===== src/rtl/ldpc_dvb_dec_sink_pkg.sv =====
// Shared types and sizes for the LDPC DVB-S2 multi-buffer output sink.
package ldpc_dvb_dec_sink_pkg;

    localparam int cRADDR_W = 8;
    localparam int cTAG_W   = 4;
    localparam int cERR_W   = 16;
    localparam int cBUF_N   = 4;
    localparam int cBUF_W   = $clog2(cBUF_N);

    typedef enum logic [2:0] {
        IDLE,
        READ,
        DRAIN,
        RELEASE,
        DROP
    } state_t;

    typedef struct packed {
        logic [cTAG_W-1:0]  tag;
        logic               decfail;
        logic [cERR_W-1:0]  err;
        logic [7:0]         Niter;
        logic [cRADDR_W:0]  size;
    } meta_t;

endpackage


===== src/rtl/ldpc_dvb_meta_fifo.sv =====
// Per-buffer frame metadata queue; the read pointer doubles as the
// index of the RAM buffer currently being drained.
module ldpc_dvb_meta_fifo
    import ldpc_dvb_dec_sink_pkg::*;
#(
    parameter int pBUF_N = cBUF_N,
    parameter int pBUF_W = $clog2(pBUF_N)
) (
    input  logic              clk,
    input  logic              rst_n,
    input  logic              ena,
    input  logic              push,
    input  logic              pop,
    input  meta_t             wdata,
    output meta_t             rdata,
    output logic [pBUF_W-1:0] rd_ptr,
    output logic [pBUF_W:0]   count,
    output logic              full,
    output logic              empty
);

    localparam int CNT_W = pBUF_W + 1;

    meta_t             mem [pBUF_N];
    logic [pBUF_W-1:0] wr_ptr;

    always_ff @(posedge clk or negedge rst_n) begin
        if (!rst_n) begin
            wr_ptr <= '0;
            rd_ptr <= '0;
            count  <= '0;
        end else if (ena) begin
            if (push)
                wr_ptr <= wr_ptr + pBUF_W'(1);
            if (pop)
                rd_ptr <= rd_ptr + pBUF_W'(1);
            if (push && !pop)
                count <= count + CNT_W'(1);
            else if (pop && !push)
                count <= count - CNT_W'(1);
        end
    end

    always_ff @(posedge clk) begin
        if (ena && push)
            mem[wr_ptr] <= wdata;
    end

    assign rdata = mem[rd_ptr];
    assign full  = (count == CNT_W'(pBUF_N));
    assign empty = (count == '0);

endmodule


===== src/rtl/ldpc_dvb_dec_sink_mb.sv =====
// Multi-buffer LDPC decoder sink: drains decoded frames from the output
// RAM ring as a pulled sop/eop/val stream with per-frame metadata.
module ldpc_dvb_dec_sink_mb
    import ldpc_dvb_dec_sink_pkg::*;
#(
    parameter int pRADDR_W = cRADDR_W,
    parameter int pRDAT_W  = 8,
    parameter int pDAT_W   = 2,
    parameter int pBUF_N   = cBUF_N,
    parameter int pRD_LAT  = 2,
    parameter int pTAG_W   = cTAG_W,
    parameter int pERR_W   = cERR_W,
    parameter int pBUF_W   = $clog2(pBUF_N)
) (
    input  logic                       iclk,
    input  logic                       ireset,
    input  logic                       iclkena,
    input  logic                       iskip_fail,
    input  logic                       irfull,
    input  logic [pRADDR_W:0]          irsize,
    input  logic [pTAG_W-1:0]          irtag,
    input  logic                       irdecfail,
    input  logic [pERR_W-1:0]          irerr,
    input  logic [7:0]                 irNiter,
    input  logic [pRDAT_W-1:0]         irdat,
    output logic [pBUF_W+pRADDR_W-1:0] oraddr,
    output logic                       orempty,
    input  logic                       ireq,
    output logic                       ofull,
    output logic                       osop,
    output logic                       oeop,
    output logic                       oval,
    output logic [pDAT_W-1:0]          odat,
    output logic [pTAG_W-1:0]          otag,
    output logic                       odecfail,
    output logic [pERR_W-1:0]          oerr,
    output logic [7:0]                 oNiter,
    output logic                       odrop,
    output logic                       ooverflow
);

    localparam int pSER   = pRDAT_W / pDAT_W;
    localparam int PH_W   = (pSER > 1) ? $clog2(pSER) : 1;
    localparam int CNT_W  = pBUF_W + 1;
    localparam logic [PH_W-1:0] PH_LAST = PH_W'(pSER - 1);
    localparam logic [cRADDR_W:0] SZ_ONE = 1;

    state_t              state, state_nxt;
    logic                start;
    meta_t               wmeta, head;
    logic [pBUF_W-1:0]   rd_ptr;
    logic [pBUF_W:0]     count, cnt_nxt;
    logic                full, empty;
    logic                push, pop;

    logic [pRADDR_W-1:0] addr, last_addr;
    logic [PH_W-1:0]     phase;
    logic                slot, first, last_slot;

    logic [pRD_LAT-1:0]  d_val, d_sop, d_eop;
    logic [PH_W-1:0]     d_ph [pRD_LAT];
    logic [pDAT_W-1:0]   slice [pSER];

    assign wmeta = '{tag: irtag, decfail: irdecfail, err: irerr,
                     Niter: irNiter, size: irsize};

    assign push = irfull && !full;
    assign pop  = (state == RELEASE) || (state == DROP);

    ldpc_dvb_meta_fifo #(
        .pBUF_N (pBUF_N),
        .pBUF_W (pBUF_W)
    ) u_fifo (
        .clk    (iclk),
        .rst_n  (ireset),
        .ena    (iclkena),
        .push   (push),
        .pop    (pop),
        .wdata  (wmeta),
        .rdata  (head),
        .rd_ptr (rd_ptr),
        .count  (count),
        .full   (full),
        .empty  (empty)
    );

    assign last_addr = pRADDR_W'(head.size - SZ_ONE);
    assign slot      = (state == READ) && ireq;
    assign first     = (addr == '0) && (phase == '0);
    assign last_slot = (addr == last_addr) && (phase == PH_LAST);

    assign oraddr  = {rd_ptr, addr};
    assign orempty = pop && iclkena;
    assign odrop   = (state == DROP) && iclkena;

    always_comb begin
        state_nxt = state;
        start     = 1'b0;
        unique case (state)
            IDLE: begin
                if (!empty) begin
                    if (head.decfail && iskip_fail) begin
                        state_nxt = DROP;
                    end else if (ireq) begin
                        state_nxt = READ;
                        start     = 1'b1;
                    end
                end
            end
            READ:    if (slot && last_slot) state_nxt = DRAIN;
            DRAIN:   if (d_val == '0) state_nxt = RELEASE;
            RELEASE: state_nxt = IDLE;
            DROP:    state_nxt = IDLE;
            default: state_nxt = IDLE;
        endcase
    end

    always_ff @(posedge iclk or negedge ireset) begin
        if (!ireset)
            state <= IDLE;
        else if (iclkena)
            state <= state_nxt;
    end

    always_ff @(posedge iclk or negedge ireset) begin
        if (!ireset) begin
            addr  <= '0;
            phase <= '0;
        end else if (iclkena) begin
            if (state == IDLE) begin
                addr  <= '0;
                phase <= '0;
            end else if (slot) begin
                if (phase == PH_LAST) begin
                    phase <= '0;
                    addr  <= addr + pRADDR_W'(1);
                end else begin
                    phase <= phase + PH_W'(1);
                end
            end
        end
    end

    always_comb begin
        cnt_nxt = count;
        if (push && !pop)
            cnt_nxt = count + CNT_W'(1);
        else if (pop && !push)
            cnt_nxt = count - CNT_W'(1);
    end

    always_ff @(posedge iclk or negedge ireset) begin
        if (!ireset) begin
            ofull     <= 1'b0;
            ooverflow <= 1'b0;
            otag      <= '0;
            odecfail  <= 1'b0;
            oerr      <= '0;
            oNiter    <= '0;
        end else if (iclkena) begin
            ofull <= (cnt_nxt != '0);
            if (irfull && full)
                ooverflow <= 1'b1;
            if (start) begin
                otag     <= head.tag;
                odecfail <= head.decfail;
                oerr     <= head.err;
                oNiter   <= head.Niter;
            end
        end
    end

    // Slot tags ride alongside the RAM read so the slice and framing
    // line up with irdat when it arrives.
    always_ff @(posedge iclk or negedge ireset) begin
        if (!ireset) begin
            d_val <= '0;
            d_sop <= '0;
            d_eop <= '0;
            for (int i = 0; i < pRD_LAT; i++)
                d_ph[i] <= '0;
        end else if (iclkena) begin
            d_val[0] <= slot;
            d_sop[0] <= slot && first;
            d_eop[0] <= slot && last_slot;
            d_ph[0]  <= phase;
            for (int i = 1; i < pRD_LAT; i++) begin
                d_val[i] <= d_val[i-1];
                d_sop[i] <= d_sop[i-1];
                d_eop[i] <= d_eop[i-1];
                d_ph[i]  <= d_ph[i-1];
            end
        end
    end

    for (genvar k = 0; k < pSER; k++) begin : g_slice
        assign slice[k] = irdat[k*pDAT_W +: pDAT_W];
    end

    always_ff @(posedge iclk or negedge ireset) begin
        if (!ireset) begin
            oval <= 1'b0;
            osop <= 1'b0;
            oeop <= 1'b0;
            odat <= '0;
        end else if (iclkena) begin
            oval <= d_val[pRD_LAT-1];
            osop <= d_val[pRD_LAT-1] && d_sop[pRD_LAT-1];
            oeop <= d_val[pRD_LAT-1] && d_eop[pRD_LAT-1];
            if (d_val[pRD_LAT-1])
                odat <= slice[d_ph[pRD_LAT-1]];
        end
    end

endmodule


===== config.mk =====
export PLATFORM = ihp-sg13g2
export DESIGN_NAME = ldpc_dvb_dec_sink_mb
export DESIGN_NICKNAME = d
export VERILOG_FILES = /design/src/rtl/ldpc_dvb_dec_sink_pkg.sv /design/src/rtl/ldpc_dvb_meta_fifo.sv /design/src/rtl/ldpc_dvb_dec_sink_mb.sv
export SDC_FILE = /design/constraint.sdc
export NUM_CORES = 1
export LEC_CHECK = 0
export ABC_CLOCK_PERIOD_IN_PS = 2240
export BUFFER_PORTS_ARGS = -buffer_cell sg13g2_buf_2
export CELL_PAD_IN_SITES_DETAIL_PLACEMENT = 0
export CELL_PAD_IN_SITES_GLOBAL_PLACEMENT = 1
export CORE_UTILIZATION = 29
export CTS_CLUSTER_SIZE = 7
export DETAILED_ROUTE_END_ITERATION = 16
export GPL_ROUTABILITY_DRIVEN = 0
export HOLD_SLACK_MARGIN = 0.02
export PLACE_DENSITY = 0.51
export SYNTH_ARGS = -nofsm -noshare
export SYNTH_HDL_FRONTEND = slang
export SYNTH_SLANG_ARGS = --single-unit

===== constraint.sdc =====
create_clock -name iclk -period 2.24 [get_ports iclk]
set_clock_uncertainty 0.1 [all_clocks]
set_input_delay 0.224 -clock iclk [delete_from_list [all_inputs] [get_ports iclk]]
set_output_delay 0.224 -clock iclk [all_outputs]
set_load 0.005 [all_outputs]

# Word level (Yosys, flattened, before mapping)
# Memory sizes are Yosys's and may differ from the RTL's.
# Index checks and enable logic that the tools add are counted.
[classes]
n_addsub = 7
order_cmp = 1
n_eq_ne = 11
n_mux = 23
bitwise = 1
reduce_logical = 35
[ops]
columns = ["operator", "n"]
rows = [
  ["8-bit 2-to-1 mux", 3],
  ["3-bit 2-to-1 mux", 7],
  ["1-bit logical AND", 15],
  ["2-bit AND reduction", 6],
  ["2-bit 2-to-1 mux", 5],
  ["3-bit case mux with 3 select lines", 1],
  ["8-bit by 1-bit adder with 8-bit output (second input constant)", 1],
  ["8-bit equality test", 1],
  ["8-bit logical NOT", 1],
  ["8-bit by 1-bit subtractor with 8-bit output (second input constant)", 1],
  ["2-bit by 1-bit adder with 2-bit output (second input constant)", 3],
  ["3-bit by 2-bit equality test with 1-bit output (second input constant)", 2],
  ["3-bit equality test (second input constant)", 2],
  ["3-bit logical NOT", 2],
  ["1-bit 2-to-1 mux", 6],
  ["5-bit AND reduction", 1],
  ["2-bit binary-select mux with 2-bit select", 1],
  ["2-bit logical NOT", 2],
  ["2-bit inequality test (second input constant)", 2],
  ["2-bit nonzero test", 2],
  ["3-bit by 1-bit adder with 3-bit output (second input constant)", 1],
  ["3-bit by 1-bit equality test with 1-bit output (second input constant)", 1],
  ["3-bit >= comparator (second input constant)", 1],
  ["1-bit logical NOT", 3],
  ["other kinds (8)", 8],
]
[word_totals]
register_bits = 66
ramBits = 152
input_bits = 52
out_inout_bits = 48
wordCells = 100
n_memories = 1
[memory_table]
columns = ["name", "words", "width", "read_ports", "rd_ports_with_merged_regs", "wr", "line_no", "text"]
rows = [
  ["u_fifo.mem", 4, 38, 1, 0, 1, "ldpc_dvb_meta_fifo.sv:24", "meta_t mem [pBUF_N];"],
]

# Depth between registers and ports, before layout
[logic_depth]
depth_word = 8
ltp_mapped = 10
mapped_depth_nobuf = 6

# Hierarchy
# Synthesis repeated with hierarchy kept, for this count alone.
[unflattened]
hier_cells = 658
hier_area_um2 = 17986.0
[modules_own_cells]
columns = ["module", "instances", "cells_per_inst", "area_per_inst_um2", "seq_area_each_um2"]
rows = [
  ["ldpc_dvb_meta_fifo", 1, 408, 12847.8, 7789.2],
  ["ldpc_dvb_dec_sink_mb", 1, 250, 5138.3, 2890.3],
]

# Worst setup path before layout
# Ideal clock, no wire load.
[synth_timing]
path_type = "reg-to-reg"
startpoint = "register u_fifo.rd_ptr[0]"
endpoint = "register state[1]"
setup_ps = 119
arrival_time_ps = 1381
required_time_ps = 2021
slack_ps = 640
stages_incl_launch_ff = 9
n_path_buf = 2
period_less_slack_ps = 1600
path_cell_list = "dfrbpq_1 > buf_8 > buf_16 > mux4_1 > nor4_2 > a221oi_1 > or4_1 > and4_2 > a21o_1"
[synth_between]
elab_chain_cells = 7
word_cells_on_any_way = 12
cone_classes = "1 x add/sub; 3 x eq/ne; 3 x mux; 4 x reduce/logical; 1 x memory"
[synth_rtl]
columns = ["element", "line_no", "text"]
rows = [
  ["start: declaration", "ldpc_dvb_meta_fifo.sv:16", "output logic [pBUF_W-1:0] rd_ptr,"],
  ["start signal: assignment", "ldpc_dvb_meta_fifo.sv:36", "rd_ptr <= rd_ptr + pBUF_W'(1);"],
  ["memory read 4 x 38 bit *", "n/a", ""],
  ["8-bit by 1-bit subtractor with 8-bit output", "ldpc_dvb_dec_sink_mb.sv:87", "assign last_addr = pRADDR_W'(head.size - SZ_ONE);"],
  ["8-bit equality test", "ldpc_dvb_dec_sink_mb.sv:90", "assign last_slot = (addr == last_addr) && (phase == PH_LAST);"],
  ["1-bit logical AND", "ldpc_dvb_dec_sink_mb.sv:90", ""],
  ["1-bit logical AND", "ldpc_dvb_dec_sink_mb.sv:110", "READ: if (slot && last_slot) state_nxt = DRAIN;"],
  ["2-bit by 1-bit inequality test with 1-bit output (no source line)", "n/a", ""],
  ["5-bit AND reduction (no source line)", "n/a", ""],
  ["end signal: assignment", "ldpc_dvb_dec_sink_mb.sv:122", "state <= state_nxt;"],
  ["end: declaration", "ldpc_dvb_dec_sink_mb.sv:48", "state_t state, state_nxt;"],
]
# Mark *: on every way between the ends. The rest lies on a longest branch, timed or not. The select of a mux whose other input is x is not followed.
# A chain may end at the register's enable or synchronous reset.

# Worst setup path after layout
[layout_timing]
startpoint = "register u_fifo.rd_ptr[0]"
endpoint = "register oNiter[1]"
[layout_between]
elab_chain_cells = 6
[layout_rtl]
columns = ["element", "line_no", "text"]
rows = [
  ["memory read 4 x 38 bit *", "n/a", ""],
  ["1-bit logical AND", "ldpc_dvb_dec_sink_mb.sv:102", "if (head.decfail && iskip_fail) begin"],
  ["1-bit 2-to-1 mux", "ldpc_dvb_dec_sink_mb.sv:102", ""],
  ["1-bit 2-to-1 mux", "ldpc_dvb_dec_sink_mb.sv:101", "if (!empty) begin"],
  ["1-bit 2-to-1 mux", "ldpc_dvb_dec_sink_mb.sv:99", "unique case (state)"],
  ["2-bit AND reduction (no source line)", "n/a", ""],
  ["end signal: assignment", "ldpc_dvb_dec_sink_mb.sv:168", "oNiter <= head.Niter;"],
  ["end: declaration", "ldpc_dvb_dec_sink_mb.sv:37", "output logic [7:0] oNiter,"],
]
# Mark *: on every way between the ends. The rest lies on a longest branch, timed or not.

==> flow_summary.yaml <==
clock_tree:
  clk_path_buf_depth: 3
  ctsResizeCount: 0
  cts.sinks: 214
  ctsHoldBuffers: 4
  clk_pin_slew_ps: 20
  cts_root_buffer: "buf_8"
  cts_made_buffers: 40
  htreeDepth: 3
  cts_tree: "done"
  clkLatencyLatePin_ps: 290
  cts_setup_buffers: 0
cells_and_area:
  n_fill_cell: 3625
  final_nets: 1030
  diodes: 0
  area_growth_pct: 21.7
  drive_gt1_share_pct: 16.0
floorplan:
  die_h_um: 281
  initial_core_util_pct: 29.6
  io_pins: 100
  row_count: 64
  fp.dieW_um: 281
  dieArea_mm2: 0.0792
  taps: 0
  core_mm2: 0.0595
detailed_routing:
  drt-pass1-iter-count: 4
  num_vias: 5707
  viasPerCell: 5.84
  route.detailed.drc: 0
  wl_per_cell_um: 32.7
  ant_nets: 0
  first_iter_violations: 158
  routed_wl_mm: 31.9
yosys:
  synth_ff_type: "dfrbpq_1"
  syn_area_mm2: 0.0176
  avgSynthCellArea_um2: 26.6
  seq_area_frac_synth_pct: 59.6
  synthTopCellsByCount: "dfrbpq_1, mux2_1, mux4_1"
  syn_inst: 662
  yosys.area.top_type: "dfrbpq_1"
  synth_top_area_share_pct: 59.6
  yosys_warnings: 1
  yosysMostFrequentCell: "dfrbpq_1"
  ys_top_cells_by_area: "dfrbpq_1, mux2_1, mux4_1, o21ai_1, buf_2"
  synth_cell_type_count: 37
  ys_ff_latch: 214
sta:
  maxSlewViolCount: 0
  tightest_slew_ps: 396
  hold_viol_final: 0
  rsz0062_at_grt: "no"
  finalCritPeriodShare_pct: 87.5
  finalSetupTns_ps: 0
  maxSlewHeadroom_pct: 84.2
  setup_ws_ps: 281
  setup_violations: 0
  fmax_ghz: 0.510
  drv_fanout: 0
  fin_crit_ps: 1960
global_routing:
  grt_max_degree: 9
  grt_pass1_wl_mm: 48.4
  grt_overflow: 0
  grt_pass1_vias: 6481
  grt_use_total_pct: 5.33
  antenna_found_initial: 0
worst_setup_path:
  crit_chain: "buf_1 -> mux4_1 -> nand2_1 -> nand4_1 -> buf_4 -> buf_1 -> mux2_1"
  start_kind: "flop"
  cp_max_fo: 8
  cp-end-kind: "flop"
  crit_top_cell: "buf_1"
  slowest_delay_ps: 370
  critical_path.slowest_cell: "dfrbpq_1"
  crit_required_ps: 2310
  worstSetupPathType: "flop to flop"
  cp_data_arrival_time_ps: 2030
placed_design:
  portBuffers: 98
  hpwl_mm: 23.5
  dp_slack_ps: 236
power_and_ir_drop:
  powerDensity_mw_per_mm2: 630
  leakage_nw: 2520
  irDropWorstVdd_mv: 4.38
flow_run:
  drv_cap: 0
min_path:
  min_path_type: "input pin to flop"
run_status:
  status: "finished, final reports clean"
==> stage by stage <==
step	hold slack (ps)	power, mW	cell area, um2	utilization [%]	cells
detailed placement	176	9.97	19600	33.0	930
finish	54.8	13.5	21400	36.0	978
CTS	22.3	13.6	21400	36.0	976
global route	20.1	14.1	21400	36.0	978
global placement	175	9.97	19600	33.0	930
floorplan	168	9.34	18700	-	809
==> state kept, by name (all words and copies together), names as in the netlist, 3 cells and up <==
name	cells
u_fifo.mem	148
oNiter	8
addr	8
d_ph	4
state	3
otag	4
u_fifo.count	3
oerr	16
==> critical path, delay by kind of cell, from the launching register on <==
family / cells / cell delay (ps)
buf+inv: 3 / 670
flops: 1 / 370
mux: 2 / 490
simple gates: 2 / 210
==> layout make-up <==
| type | instances | area (um2) | share of cell area (%) |
|---|---|---|---|
| inverter | 14 | 78.0 | 0.364 |
| timing repair buffer | 177 | 1560 | 7.30 |
| clock buffer | 42 | 1690 | 7.88 |
| multi-input combinational | 383 | 6540 | 30.5 |
| sequential | 214 | 10500 | 48.9 |
| tie | 148 | 1070 | 5.01 |
==> worst paths after layout <==
kind,start,to,slack [ps],cells past startpoint
setup / recovery,u_fifo.rd_ptr[0]$_DFFE_PN0P_,oNiter[1]$_DFFE_PN0P_,280,7
hold / removal,irerr[8],u_fifo.mem[0][25]$_DFFE_PP_,50,2
setup reg to reg,u_fifo.rd_ptr[0]$_DFFE_PN0P_,oNiter[1]$_DFFE_PN0P_,280,7
hold reg to reg,ooverflow$_DFFE_PN0P_,ooverflow$_DFFE_PN0P_,180,1
max in group asynchronous,ireset,otag[3]$_DFFE_PN0P_,1330,3
min in group asynchronous,ireset,u_fifo.count[1]$_DFFE_PN0P_,120,1
==> power breakdown <==
part           internal (mW)  switching (mW)
clock network           2.40            1.20
logic                   1.38           0.723
registers               7.25           0.541
==> cell usage in the layout, fill, tap and decap left out, drive strengths merged, types with 8 or more instances in the layout <==
cell type,n
mux2,191
o21ai,24
dfrbpq,214
a21o,8
tiehi,148
mux4,39
xnor2,10
nand3,9
nand4,11
buf,213
inv,14
nor3,10
a21oi,14
nand2,15
==> kinds of logic after synthesis <==
group / Yosys count / share of synthesized area (%)
AND/OR/NAND/NOR: 87 / 4.85
AO/OA/AOI/OAI: 50 / 2.82
other: 1 / 0.0412
flip-flops: 214 / 59.6
XOR/XNOR: 16 / 1.32
multiplexers: 230 / 28.1
buffers and inverters: 64 / 3.28
==> metal layers <==
metal   global-route usage (%)  vias to the layer above  wire length, um
Metal1                       -                     3138                -
Metal2                    12.0                     2549            16100
Metal3                    9.54                       18            15700
Metal4                       0                        2              114
Metal5                       0                        -                7
Power figures use the tool's default switching activity.
